--- config.mk ---
export PLATFORM = asap7
export DESIGN_NAME = mem_port_arbiter
export DESIGN_NICKNAME = d
export VERILOG_FILES = /design/src/rtl/mem_port_arbiter.sv
export SDC_FILE = /design/constraint.sdc
export NUM_CORES = 1
export LEC_CHECK = 0
export BUFFER_PORTS_ARGS = -buffer_cell BUFx4_ASAP7_75t_R
export CORE_MARGIN = 2
export CORE_UTILIZATION = 53
export CORNER = BC
export CTS_CLUSTER_SIZE = 28
export DETAILED_ROUTE_END_ITERATION = 7
export HOLD_SLACK_MARGIN = 3.0
export PLACE_DENSITY = 0.94
export SETUP_SLACK_MARGIN = 2.0
export SLEW_MARGIN = 15
export SYNTH_ARGS = -nofsm -noshare
export SYNTH_HDL_FRONTEND = slang
export SYNTH_SLANG_ARGS = --single-unit
--- constraint.sdc ---
# times in ps, capacitances in fF
create_clock -name clk -period 492 [get_ports clk]
set_clock_uncertainty 15 [all_clocks]
set_input_delay 0 -clock clk [delete_from_list [all_inputs] [get_ports clk]]
set_output_delay 0 -clock clk [all_outputs]
set_load 1 [all_outputs]
--- src/rtl/mem_port_arbiter.sv ---
// mem_port_arbiter: shares memory port A between the CPU control path and the
// I/O / DMA requester. One access at a time, round-robin on collision, with
// the selected request latched and replayed onto the memory port. A write
// completes in two cycles and a read in three, counted from the request edge.
module mem_port_arbiter #(
    parameter int WIDTH    = 16,
    parameter int ADDRBITS = 16
) (
    input  logic                clk,
    input  logic                reset,
    input  logic                cpu_req,
    input  logic                cpu_we,
    input  logic [ADDRBITS-1:0] cpu_addr,
    input  logic [WIDTH-1:0]    cpu_wdata,
    output logic                cpu_gnt,
    output logic                cpu_done,
    output logic [WIDTH-1:0]    cpu_rdata,
    input  logic                io_req,
    input  logic                io_we,
    input  logic [ADDRBITS-1:0] io_addr,
    input  logic [WIDTH-1:0]    io_wdata,
    output logic                io_gnt,
    output logic                io_done,
    output logic [WIDTH-1:0]    io_rdata,
    output logic [ADDRBITS-1:0] mem_addr_a,
    output logic [WIDTH-1:0]    mem_data_a,
    output logic                wren_a,
    input  logic [WIDTH-1:0]    mem_q_a,
    output logic                busy
);

    typedef enum logic [1:0] {
        ST_IDLE = 2'd0,
        ST_ACC  = 2'd1,
        ST_RD   = 2'd2
    } state_t;

    state_t              state_r;
    state_t              state_next_s;
    logic                any_req_s;
    logic                win_io_s;
    logic                last_io_r;
    logic                sel_io_r;
    logic                we_r;
    logic                cpu_gnt_r;
    logic                io_gnt_r;
    logic                cpu_done_r;
    logic                io_done_r;
    logic [WIDTH-1:0]    cpu_rdata_r;
    logic [WIDTH-1:0]    io_rdata_r;
    logic [ADDRBITS-1:0] addr_r;
    logic [WIDTH-1:0]    data_r;

    // Arbitration: a lone request wins; on collision the side not served last wins.
    always_comb begin
        any_req_s = cpu_req | io_req;
        win_io_s  = io_req & (~cpu_req | ~last_io_r);
    end

    // State register; reset drops any in-flight access immediately.
    always_ff @(posedge clk or negedge reset) begin
        if (!reset) begin
            state_r <= ST_IDLE;
        end else begin
            state_r <= state_next_s;
        end
    end

    // Next state: IDLE -> ACC on any request, ACC -> IDLE (write) or RD (read).
    always_comb begin
        state_next_s = state_r;
        case (state_r)
            ST_IDLE: begin
                if (any_req_s) begin
                    state_next_s = ST_ACC;
                end else begin
                    state_next_s = ST_IDLE;
                end
            end
            ST_ACC: begin
                if (we_r) begin
                    state_next_s = ST_IDLE;
                end else begin
                    state_next_s = ST_RD;
                end
            end
            ST_RD:   state_next_s = ST_IDLE;
            default: state_next_s = ST_IDLE;
        endcase
    end

    // Request latch, one-cycle grant/done pulses and read-data capture.
    always_ff @(posedge clk or negedge reset) begin
        if (!reset) begin
            last_io_r   <= 1'b1;
            sel_io_r    <= 1'b0;
            we_r        <= 1'b0;
            addr_r      <= {ADDRBITS{1'b0}};
            data_r      <= {WIDTH{1'b0}};
            cpu_gnt_r   <= 1'b0;
            io_gnt_r    <= 1'b0;
            cpu_done_r  <= 1'b0;
            io_done_r   <= 1'b0;
            cpu_rdata_r <= {WIDTH{1'b0}};
            io_rdata_r  <= {WIDTH{1'b0}};
        end else begin
            cpu_gnt_r  <= 1'b0;
            io_gnt_r   <= 1'b0;
            cpu_done_r <= 1'b0;
            io_done_r  <= 1'b0;
            case (state_r)
                ST_IDLE: begin
                    if (any_req_s) begin
                        sel_io_r  <= win_io_s;
                        last_io_r <= win_io_s;
                        cpu_gnt_r <= ~win_io_s;
                        io_gnt_r  <= win_io_s;
                        if (win_io_s) begin
                            addr_r <= io_addr;
                            data_r <= io_wdata;
                            we_r   <= io_we;
                        end else begin
                            addr_r <= cpu_addr;
                            data_r <= cpu_wdata;
                            we_r   <= cpu_we;
                        end
                    end
                end
                ST_ACC: begin
                    if (we_r) begin
                        cpu_done_r <= ~sel_io_r;
                        io_done_r  <= sel_io_r;
                    end
                end
                ST_RD: begin
                    cpu_done_r <= ~sel_io_r;
                    io_done_r  <= sel_io_r;
                    if (sel_io_r) begin
                        io_rdata_r <= mem_q_a;
                    end else begin
                        cpu_rdata_r <= mem_q_a;
                    end
                end
                default: begin
                    we_r <= 1'b0;
                end
            endcase
        end
    end

    assign cpu_gnt    = cpu_gnt_r;
    assign io_gnt     = io_gnt_r;
    assign cpu_done   = cpu_done_r;
    assign io_done    = io_done_r;
    assign cpu_rdata  = cpu_rdata_r;
    assign io_rdata   = io_rdata_r;
    assign mem_addr_a = addr_r;
    assign mem_data_a = data_r;
    // Write strobe and busy decode straight from state so reset kills them at once.
    assign wren_a     = (state_r == ST_ACC) & we_r;
    assign busy       = (state_r != ST_IDLE);

endmodule

==> flow_metrics.py, run 1 <==
metrics = {
    "yosys": {
        "synth_area_per_cell_sq_um": 0.161,
        "synth-simple-area-share_pct": 8.69,
        "synthesis.instances": 294,
        "synth_fa_ha_area_share_pct": 0,
        "yosysWarnings": 1,
        "yosys_register_bits": 73,
        "synth_xor_area_share_pct": 0,
        "seq_area_frac_synth_pct": 58.3,
        "synth_comb_area_leader": "compound AO/OA/AOI/OAI gates",
        "synth_compound_area_share_pct": 20.6,
        "synthDistinctLibCells": 23,
        "synth_area_sq_um": 47.5,
    },
    "place": {
        "io_buffers": 155,
        "place_congestion": 0.578,
        "postPlaceCellArea_sq_um": 66.1,
        "dpl.hpwl_um": 1040,
    },
    "clocking": {
        "h-tree-depth": 3,
        "cts_made_buffers": 9,
        "cts.repair.resized": 0,
        "numClockSinks": 73,
        "post-cts-setup-buffer-count": 0,
        "cts.path.max_buffers": 2,
        "cts_root_buf": "BUFx2",
    },
    "outcome": {
        "stop_stage": "global routing (5_1_grt)",
        "error": "[ERROR DPL-0038] Utilization greater than 100%, impossible to legalize",
        "outcome": "stopped before the end",
    },
    "die": {
        "die_w_um": 13.5,
        "io-pin-count": 156,
        "initial_utilization_pct": 55.0,
        "rows": 34,
        "die_y_um": 13.5,
    },
    "grt": {
        "grt_start_max_net_pins": 74,
    },
}
## stage by stage
| stage | hold slack [ps] | util [%] | cells | setup WS (ps) |
|---|---|---|---|---|
| 3_5_place_dp | 6.35 | 76.6 | 570 | 210 |
| 3_3_place_gp | 6.16 | 76.6 | 570 | 213 |
| 2_1_floorplan | -40.8 | - | 366 | 314 |
| 4_1_cts | -42.9 | 88.5 | 703 | 193 |
## cell families after synthesis
logic type,Yosys count
buffers and inverters,97
DFF,73
and+or+nand+nor,44
other,1
AOI/OAI and AO/OA,79
## cells in the mapped netlist (all sizes together)
cell type  number  area share, %
AND3            2           0.37
OA21            2           0.43
DFFASRHQN      73             58
AND2            6            1.2
TIEHI           1          0.092
AOI21           3           0.74
NAND2           3           0.55
NOR2           16            2.9
INV            78            7.4
AOI22           1           0.31
BUF            19            4.9
AND4           15            3.2
OR3             2           0.37
OA211           1           0.25
AO21           40            7.4
OA22            4            1.2
AO222          28             10
## repair_timing
action / in CTS
endpoints found under the hold margin: 140
setup endpoints to repair: 0
hold buffers: 118
==> inputs of run 2 (changes only) <==
--- a/config.mk
+++ b/config.mk
@@ -7,13 +7,10 @@
 export LEC_CHECK = 0
 export BUFFER_PORTS_ARGS = -buffer_cell BUFx4_ASAP7_75t_R
 export CORE_MARGIN = 2
-export CORE_UTILIZATION = 53
+export CORE_UTILIZATION = 40
 export CORNER = BC
-export CTS_CLUSTER_SIZE = 28
 export DETAILED_ROUTE_END_ITERATION = 7
-export HOLD_SLACK_MARGIN = 3.0
-export PLACE_DENSITY = 0.94
-export SETUP_SLACK_MARGIN = 2.0
+export PLACE_DENSITY_LB_ADDON = 0.15
 export SLEW_MARGIN = 15
 export SYNTH_ARGS = -nofsm -noshare
 export SYNTH_HDL_FRONTEND = slang
==> run 2 against run 1 <==
Effect of this change: the flow now finishes, with violations (hold timing); synthesized area is the same; synthesized cell count is the same.
==> flow_metrics.py, run 2 <==
metrics = {
    "grt": {
        "grt_pass1_vias": 4168,
        "grtUsageTotal_pct": 7.55,
        "grt_overflow_total": 0,
        "grt_start_max_net_pins": 74,
        "grt_pass1_wl_um": 2160,
    },
    "sta": {
        "setup_viol": 0,
        "fin_crit_ps": 319,
        "finalCritPeriodShare_pct": 64.8,
        "finalWorstSetupSlack_ps": 173,
        "relSlewSlack_pct": 31.5,
        "maxSlewViolCount": 0,
        "fmax_ghz": 3.14,
        "hold_violations": 4,
        "rsz0062_at_grt": "no",
        "whs_ps": -15.6,
        "worst_slew_pin_slew_ps": 219,
        "tns_ps": 0,
    },
    "yosys": {
        "synth_compound_area_share_pct": 20.6,
        "synth_top_area_share_pct": 58.3,
        "synth_area_per_cell_sq_um": 0.161,
        "yosys_register_bits": 73,
        "ys_top_cells_by_count": "INVx1, DFFASRHQNx1, AO21x1, AO222x2, NOR2x1",
        "synth_fa_ha_area_share_pct": 0,
        "synth-simple-area-share_pct": 8.69,
        "synth_xor_area_share_pct": 0,
        "async_reset_ff_share_pct": 100,
        "synth_most_common_cell": "INVx1",
        "yosysTopAreaCell": "DFFASRHQNx1",
        "yosysWarnings": 1,
        "synth_area_sq_um": 47.5,
        "seq_area_frac_synth_pct": 58.3,
        "synthesis.instances": 294,
        "ys_dominant_reg_cell": "DFFASRHQNx1",
        "synth_comb_area_leader": "compound AO/OA/AOI/OAI gates",
        "synthDistinctLibCells": 23,
        "synthTopCellsByArea": "DFFASRHQNx1, AO222x2, AO21x1, INVx1, AND4x1",
    },
    "drt": {
        "firstDrtPassIters": 3,
        "drcViolationCount": 0,
        "antenna_left": 0,
        "routed_wl_um": 1650,
        "drt-vias-per-instance": 5.82,
        "wl_per_cell_um": 1.91,
        "drtIter0Drc": 152,
        "vias": 5008,
    },
    "die": {
        "die_y_um": 14.9,
        "initial_utilization_pct": 41.7,
        "design.die.area_sq_um": 222,
        "core-area_sq_um": 114,
        "die_w_um": 14.9,
        "io-pin-count": 156,
        "rows": 39,
    },
    "clocking": {
        "clkSlewWorstSetupHoldPaths_ps": 17,
        "post-cts-setup-buffer-count": 0,
        "cts_tree": "built",
        "cts.path.max_buffers": 2,
        "insertion_delay_ps": 46,
        "cts_made_buffers": 9,
        "numClockSinks": 73,
        "cts_root_buf": "BUFx4",
        "h-tree-depth": 3,
    },
    "pwr": {
        "total_power_mw": 1.38,
        "power_frac_clock_pct": 12.0,
        "pwr-share-comb_pct": 57.2,
        "p_per_area_mw_per_mm2": 15700,
        "p_sw_share_pct": 31.4,
        "seq_power_share_pct": 30.7,
        "peakVddDrop_mv": 7.44,
        "p_int_mw": 0.945,
        "switching_power_mw": 0.432,
        "p_leak_nw": 42.2,
    },
    "setup_path": {
        "cp.arrival_ps": 339,
        "worstPathMaxFanout": 37,
        "crit_required_ps": 512,
        "rrSetupSlack_ps": 173,
        "critPathCaptureType": "register",
        "start_kind": "register",
        "worstSetupPathType": "reg2reg",
    },
    "run": {
        "cap_violations": 0,
    },
    "layout": {
        "final_area_sq_um": 87.7,
        "final_cells": 861,
        "syn2layout_area_growth_pct": 84.6,
        "final_cell_mix": "BUFx2, BUFx4, INVx1",
        "drive_above_1_share_pct": 61.4,
        "fin_util_pct": 77.1,
        "fin_nets": 864,
        "antenna_cells": 0,
        "layout_commonest_cell": "BUFx2",
    },
    "place": {
        "io_buffers": 155,
        "placed_cells": 580,
        "place_congestion": 0.549,
        "postPlaceCellArea_sq_um": 66.4,
        "dpl.hpwl_um": 992,
        "post-place-ws_ps": 205,
    },
    "outcome": {
        "outcome": "finished, violations left",
        "violations": "hold timing",
    },
    "min_path": {
        "hold_class": "in2reg",
    },
}
run 2: cell counts after synthesis:
Identical to the previous run, type by type.
run 2: cell type report:
| type | count | area (sq um) |
|---|---|---|
| timing repair buffer | 420 | 35.2 |
| sequential | 73 | 27.7 |
| fill | 527 | 26.1 |
| multi-input combinational | 123 | 13.9 |
| inverter | 78 | 3.50 |
| tie | 73 | 3.19 |
| tap | 78 | 2.27 |
| clock buffer | 15 | 1.78 |
| clock inverter | 1 | 0.0729 |
run 2: cells by family (layout without fill, tap and decap cells):
group                  after synthesis  after routing
buffers and inverters               97            514
AOI/OAI and AO/OA                   79             79
DFF                                 73             73
and+or+nand+nor                     44             44
other                                1             73
run 2: worst paths after layout:
check,end,from,cells after the start
hold / removal,mem_data_a[15],io_wdata[15],4
min in group asynchronous,last_io_r,reset,7
setup / recovery,we_r,state_r[0],8
setup reg to reg,we_r,state_r[0],8
hold reg to reg,io_done,sel_io_r,1
max in group asynchronous,mem_addr_a[6],reset,8
run 2: critical path, stage by stage, from the launching register on:
cell and delay (ps):
DFFASRHQNx1 87, AND2x4 32, INVx4 5, AO21x1 88
AOI21x1 17, BUFx2 21, AOI22x1 9, BUFx2 18
BUFx2 12
run 2: what timing repair did:
item / in CTS / in global routing
hold buffers: 121 / 144
endpoints found under the hold margin: 139 / 139
resized for setup: 0 / 0
run 2: metal layers:
layer / up-vias / global-route usage, % / wire length [um]
M1: 1885 / - / -
M2: 2638 / 13.5 / 473
M3: 376 / 14.5 / 862
M4: 109 / 4.30 / 192
M5: 0 / 5.16 / 116
M6: 0 / 0 / 0
M7: - / 0 / 0
run 2: power groups by stage:
stage	clock network (mW)	registers [mW]	logic, mW
global route	0.174	0.428	0.824
detailed placement	0	0.427	0.583
global placement	0	0.426	0.579
CTS	0.166	0.421	0.678
finish	0.166	0.423	0.788
floorplan	0	0.413	0.388
No activity file was read; power rests on OpenSTA's default activity.
==> inputs of run 3 (changes only) <==
--- a/config.mk
+++ b/config.mk
@@ -5,6 +5,7 @@
 export SDC_FILE = /design/constraint.sdc
 export NUM_CORES = 1
 export LEC_CHECK = 0
+export ABC_AREA = 1
 export BUFFER_PORTS_ARGS = -buffer_cell BUFx4_ASAP7_75t_R
 export CORE_MARGIN = 2
 export CORE_UTILIZATION = 40
==> constraint.sdc (replaced) <==
# times in ps, capacitances in fF
create_clock -name clk -period 300 [get_ports clk]
set_clock_uncertainty 15 [all_clocks]
set_input_delay 0 -clock clk [delete_from_list [all_inputs] [get_ports clk]]
set_output_delay 0 -clock clk [all_outputs]
set_load 1 [all_outputs]
==> run 3 against run 2 <==
Effect of this change: the run now ends clean; sequential power up 63%; non-clock buffer count up 25; clock power up 70%; die area up 26%; synthesized cell count up 71%; highest routed layer unchanged; first-iteration DRC count down 5.9%; largest cell class unchanged; clock-buffer cell count down 2.
==> flow_metrics.py, run 3 <==
metrics = {
    "grt": {
        "grt_start_max_net_pins": 74,
        "grt_overflow_total": 0,
        "grt_pass1_vias": 5244,
        "grtUsageTotal_pct": 7.29,
        "grt_pass1_wl_um": 2620,
    },
    "layout": {
        "syn2layout_area_growth_pct": 66.1,
        "drive_above_1_share_pct": 52.0,
        "fin_nets": 1095,
        "fin_util_pct": 68.4,
        "final_cell_mix": "BUFx2, BUFx4, INVx1",
        "layout_commonest_cell": "BUFx2",
        "final_area_sq_um": 107,
        "antenna_cells": 0,
        "nFillCells": 802,
    },
    "sta": {
        "rsz0062_at_grt": "no",
        "tns_ps": 0,
        "finalCritPeriodShare_pct": 83.7,
        "finalWorstSetupSlack_ps": 49.0,
        "hold_violations": 0,
        "fmax_ghz": 3.98,
        "worst_slew_pin_slew_ps": 153,
        "setup_viol": 0,
        "relSlewSlack_pct": 52.2,
        "maxSlewViolCount": 0,
        "fin_crit_ps": 251,
    },
    "clocking": {
        "clkSlewWorstSetupHoldPaths_ps": 19,
        "cts_root_buf": "BUFx4",
        "numClockSinks": 73,
        "cts_tree": "built",
        "post-cts-setup-buffer-count": 0,
        "cts.path.max_buffers": 2,
        "h-tree-depth": 3,
        "insertion_delay_ps": 48,
        "cts_made_buffers": 9,
    },
    "drt": {
        "routed_wl_um": 1750,
        "firstDrtPassIters": 4,
        "vias": 5861,
        "top_layer_used": "M5",
        "drt-vias-per-instance": 5.30,
        "wl_m3_um": 845,
        "drtIter0Drc": 143,
        "wl_m2_um": 605,
        "wl_per_cell_um": 1.58,
        "drcViolationCount": 0,
        "antenna_left": 0,
        "m4WireLength_um": 192,
    },
    "yosys": {
        "seq_area_frac_synth_pct": 43.0,
        "synthesis.instances": 503,
        "synthTopCellsByArea": "DFFASRHQNx1, NAND2x2, INVx1, NOR2x1, OAI21x1",
        "yosysWarnings": 1,
        "yosysTopAreaCell": "DFFASRHQNx1",
        "ys_dominant_reg_cell": "DFFASRHQNx1",
        "synth_area_sq_um": 64.4,
        "synth_top_area_share_pct": 43.0,
        "synthDistinctLibCells": 18,
        "yosys_register_bits": 73,
        "synth_most_common_cell": "INVx1",
        "async_reset_ff_share_pct": 100,
        "synth_area_per_cell_sq_um": 0.128,
        "ys_top_cells_by_count": "INVx1, DFFASRHQNx1, NOR2x1, NAND2x2, OAI21x1",
    },
    "setup_path": {
        "worstSetupPathType": "reg2reg",
        "critPathCaptureType": "register",
        "worstPathMaxFanout": 35,
        "crit_required_ps": 319,
        "cp.arrival_ps": 270,
        "start_kind": "register",
    },
    "die": {
        "die_w_um": 16.7,
        "core-area_sq_um": 156,
        "io-pin-count": 156,
        "design.die.area_sq_um": 278,
        "initial_utilization_pct": 41.2,
        "die_y_um": 16.7,
        "rows": 46,
    },
    "min_path": {
        "hold_class": "in2async",
    },
    "place": {
        "post-place-ws_ps": 80.6,
        "dpl.hpwl_um": 1160,
        "postPlaceCellArea_sq_um": 84.2,
        "place_congestion": 0.549,
        "io_buffers": 155,
    },
    "run": {
        "cap_violations": 0,
    },
    "pwr": {
        "p_leak_nw": 54.9,
        "peakVddDrop_mv": 5.04,
        "p_per_area_mw_per_mm2": 23700,
        "total_power_mw": 2.54,
    },
    "outcome": {
        "outcome": "finished, final reports clean",
    },
}
==> run 3: cell count changes after synthesis, moves of 4 or more <==
| cell | previous run | this run |
|---|---|---|
| NAND2x2 | 0 | 59 |
| AO222x2 | 28 | 0 |
| OA22x2 | 4 | 0 |
| OAI21x1 | 0 | 35 |
| AO21x1 | 40 | 32 |
| AOI21x1 | 3 | 34 |
| INVx1 | 74 | 156 |
| NOR2x1 | 16 | 72 |
| AND2x2 | 5 | 1 |
| AND4x1 | 15 | 0 |
| NAND2x1 | 3 | 12 |
==> run 3: cell type report <==
class | instances | area (sq um) | area share, %
well taps | 92 | 2.68 | 2.51
repair buffers | 445 | 37.1 | 34.7
multi-input cells | 249 | 27.4 | 25.6
flip-flops and latches | 73 | 27.7 | 25.9
tie cells | 73 | 3.19 | 2.99
clock buffers | 13 | 1.68 | 1.57
clock inverters | 3 | 0.248 | 0.232
inverters | 158 | 6.97 | 6.52
==> run 3: worst max-delay path, stage by stage (launching register included) <==
cell and delay, ps:
DFFASRHQNx1 59, NAND2x2 13, NOR2x2 13, BUFx3 50
OAI21x1 19, BUFx2 21, NAND2x2 7, BUFx2 14
==> run 3: timing repair <==
action                                  in CTS  in global routing
hold endpoints to repair                   141                 68
hold buffers                               165                120
endpoints found under the setup margin       0                  0
==> run 3: kinds of logic (layout without fill, tap and decap cells) <==
logic type,Yosys count,count (layout),synth area share [%]
compound gates,103,103,17.2
buf+inv,180,619,14.4
simple gates,146,146,25.4
flops,73,73,43.0
other cells,1,73,0.0679
==> run 3: where the power goes <==
group / switching (mW) / internal [mW]
sequential: 0.0653 / 0.624
combinational: 0.767 / 0.799
clock: 0.138 / 0.144
==> run 3: layer usage <==
metal	GRT usage, %	vias up
M1	-	2373
M2	14.5	3109
M3	14.0	292
M4	4.01	87
M5	3.25	0
M6	0	0
M7	0	-
==> run 3: through the flow <==
step,hold slack (ps),std cells
global route,0.868,1106
global placement,6.04,805
CTS,-33.7,986
finish,1.42,1106
floorplan,-40.8,575
detailed placement,6.14,805
==> run 3: path summary, 6_finish.rpt <==
path / from / to / slack, ps / cells after the start
worst min-delay path: reset / io_rdata[8] / 1 / 6
min in group clk: mem_q_a[3] / cpu_rdata[3] / 2 / 7
worst max-delay path: state_r[1] / mem_addr_a[2] / 49 / 7
worst max register to register: state_r[1] / mem_addr_a[2] / 49 / 7
max in group asynchronous: reset / last_io_r / 209 / 6
worst min register to register: sel_io_r / io_done / 32 / 1
==> inputs of run 4 (changes only) <==
==> constraint.sdc (replaced) <==
# times in ps, capacitances in fF
create_clock -name clk -period 203 [get_ports clk]
set_clock_uncertainty 15 [all_clocks]
set_input_delay 0 -clock clk [delete_from_list [all_inputs] [get_ports clk]]
set_output_delay 0 -clock clk [all_outputs]
set_load 1 [all_outputs]
==> run 4 against run 3 <==
Effect of this change: hold slack better by 0.16 ps; clock-buffer cell count is 1 higher; critical path depth is 1 lower; sequential power is 47% higher; critical endpoint is now mem_data_a[15]; highest routed layer unchanged; largest power group unchanged; worst setup slack worse by 48 ps; combinational power is 38% higher; cell area is 0.87% higher; die area stayed put; final cell count is 0.63% higher; largest cell class unchanged; critical path type unchanged; register-to-register slack worse by 48 ps; via count is 0.61% higher; clock power is 41% higher.
==> flow_metrics.py, run 4 (synthesis gave the netlist of run 3 again) <==
metrics = {
    "pwr": {
        "peakVddDrop_mv": 9.21,
        "p_leak_nw": 55.5,
        "p_per_area_mw_per_mm2": 33100,
        "total_power_mw": 3.57,
    },
    "clocking": {
        "cts_root_buf": "BUFx4",
        "cts_made_buffers": 9,
        "numClockSinks": 73,
        "insertion_delay_ps": 46,
        "cts_tree": "built",
        "cts.path.max_buffers": 2,
        "clkSlewWorstSetupHoldPaths_ps": 17,
        "h-tree-depth": 3,
    },
    "drt": {
        "wl_per_cell_um": 1.63,
        "routed_wl_um": 1820,
        "firstDrtPassIters": 4,
        "drtIter0Drc": 97,
        "antenna_left": 0,
        "drcViolationCount": 0,
        "drt-vias-per-instance": 5.30,
        "vias": 5897,
    },
    "setup_path": {
        "cpLargestDelayFamily": "flip-flops",
        "r2r-end": "mem_data_a[15]",
        "r2r-start": "state_r[0]",
        "critPathSlowestCell": "DFFASRHQNx1",
        "worstPathMaxFanout": 35,
        "rrSetupSlack_ps": 1,
        "crit_required_ps": 221,
        "cp_num_buf_inv": 2,
        "slowest_delay_ps": 53,
        "start_kind": "register",
        "path_cells": "NAND2x2, NOR2x2, BUFx6f, OAI21x1, BUFx2, NAND2x1",
        "cp.arrival_ps": 220,
        "critPathCaptureType": "register",
        "reg2reg_depth": 6,
        "worstSetupPathType": "reg2reg",
    },
    "grt": {
        "grt_overflow_total": 0,
        "grtUsageTotal_pct": 7.37,
        "grt_start_max_net_pins": 41,
        "grt_pass1_vias": 5363,
        "grt_pass1_wl_um": 2660,
    },
    "sta": {
        "setup_viol": 0,
        "fin_crit_ps": 202,
        "worst_slew_pin_slew_ps": 168,
        "fmax_ghz": 4.95,
        "whs_ps": 1.59,
        "finalCritPeriodShare_pct": 99.5,
        "relSlewSlack_pct": 47.5,
        "maxSlewViolCount": 0,
        "finalWorstSetupSlack_ps": 0.972,
        "tns_ps": 0,
        "hold_violations": 0,
    },
    "layout": {
        "syn2layout_area_growth_pct": 67.6,
        "nFillCells": 785,
        "layout_commonest_cell": "BUFx2",
        "final_area_sq_um": 108,
        "fin_nets": 1103,
        "seq_area_sq_um": 27.7,
        "drive_above_1_share_pct": 52.3,
        "final_cell_mix": "BUFx2, BUFx4, INVx1",
        "multi_input_area_sq_um": 27.4,
        "fin_util_pct": 69.0,
        "final_cells": 1113,
        "antenna_cells": 0,
    },
    "outcome": {
        "outcome": "finished, final reports clean",
    },
    "place": {
        "io_buffers": 155,
        "place_congestion": 0.560,
        "post-place-ws_ps": 18.5,
        "placed_cells": 817,
        "postPlaceCellArea_sq_um": 85.6,
        "dpl.hpwl_um": 1210,
    },
    "die": {
        "rows": 46,
        "design.die.area_sq_um": 278,
        "core-area_sq_um": 156,
        "initial_utilization_pct": 41.2,
        "die_w_um": 16.7,
        "die_y_um": 16.7,
        "io-pin-count": 156,
    },
    "run": {
        "cap_violations": 0,
    },
    "min_path": {
        "hold_class": "in2async",
    },
}
[run 4: cell count changes in the layout (fill, tap and decap cells not counted), sizes merged]
| cell | delta |
|---|---|
| INV | -2 |
| BUF | +9 |
[run 4: power breakdown]
part           switching [mW]  internal, mW  total (mW)
sequential             0.0915         0.923        1.01
combinational            1.11          1.05        2.16
clock                   0.188         0.209       0.397
[run 4: layout make-up]
| cell class | instances | share of cell area, % |
|---|---|---|
| timing repair buffer | 453 | 35.4 |
| sequential | 73 | 25.6 |
| multi-input combinational | 249 | 25.4 |
| inverter | 158 | 6.46 |
| tie | 73 | 2.96 |
| tap | 92 | 2.49 |
| clock buffer | 14 | 1.58 |
| clock inverter | 1 | 0.0811 |
[run 4: what timing repair did]
item / in CTS / in global routing
hold buffers: 167 / 112
gates resized for setup: 0 / 1
setup buffers: 0 / 2
setup endpoints to repair: 0 / 2
endpoints found under the hold margin: 143 / 42
[run 4: worst max-delay path by stage]
stage / cells after the start / from / to / slack [ps]
CTS: 8 / last_io_r / mem_data_a[13] / 9
global placement: 6 / state_r[0] / mem_addr_a[6] / 21
detailed placement: 6 / state_r[0] / mem_addr_a[6] / 18
global route: 6 / state_r[0] / mem_data_a[15] / -2
finish: 6 / state_r[0] / mem_data_a[15] / 1
floorplan: 6 / state_r[1] / mem_data_a[0] / 15
[run 4: per-layer routing]
metal  routed length (um)  global-route usage (%)  part of all wire (%)
M6                      0                       0                     0
M7                      0                       0                     0
M3                    925                    14.9                    51
M4                    214                    4.16                    12
M2                    598                    13.9                    33
M5                     79                    3.10                   4.3
[run 4: worst reg2reg max path: cells and delay by family (launching register included)]
| family | cells | stage delay [ps] |
|---|---|---|
| compound gates | 1 | 43 |
| buf+inv | 2 | 44 |
| flops | 1 | 53 |
| simple gates | 3 | 34 |
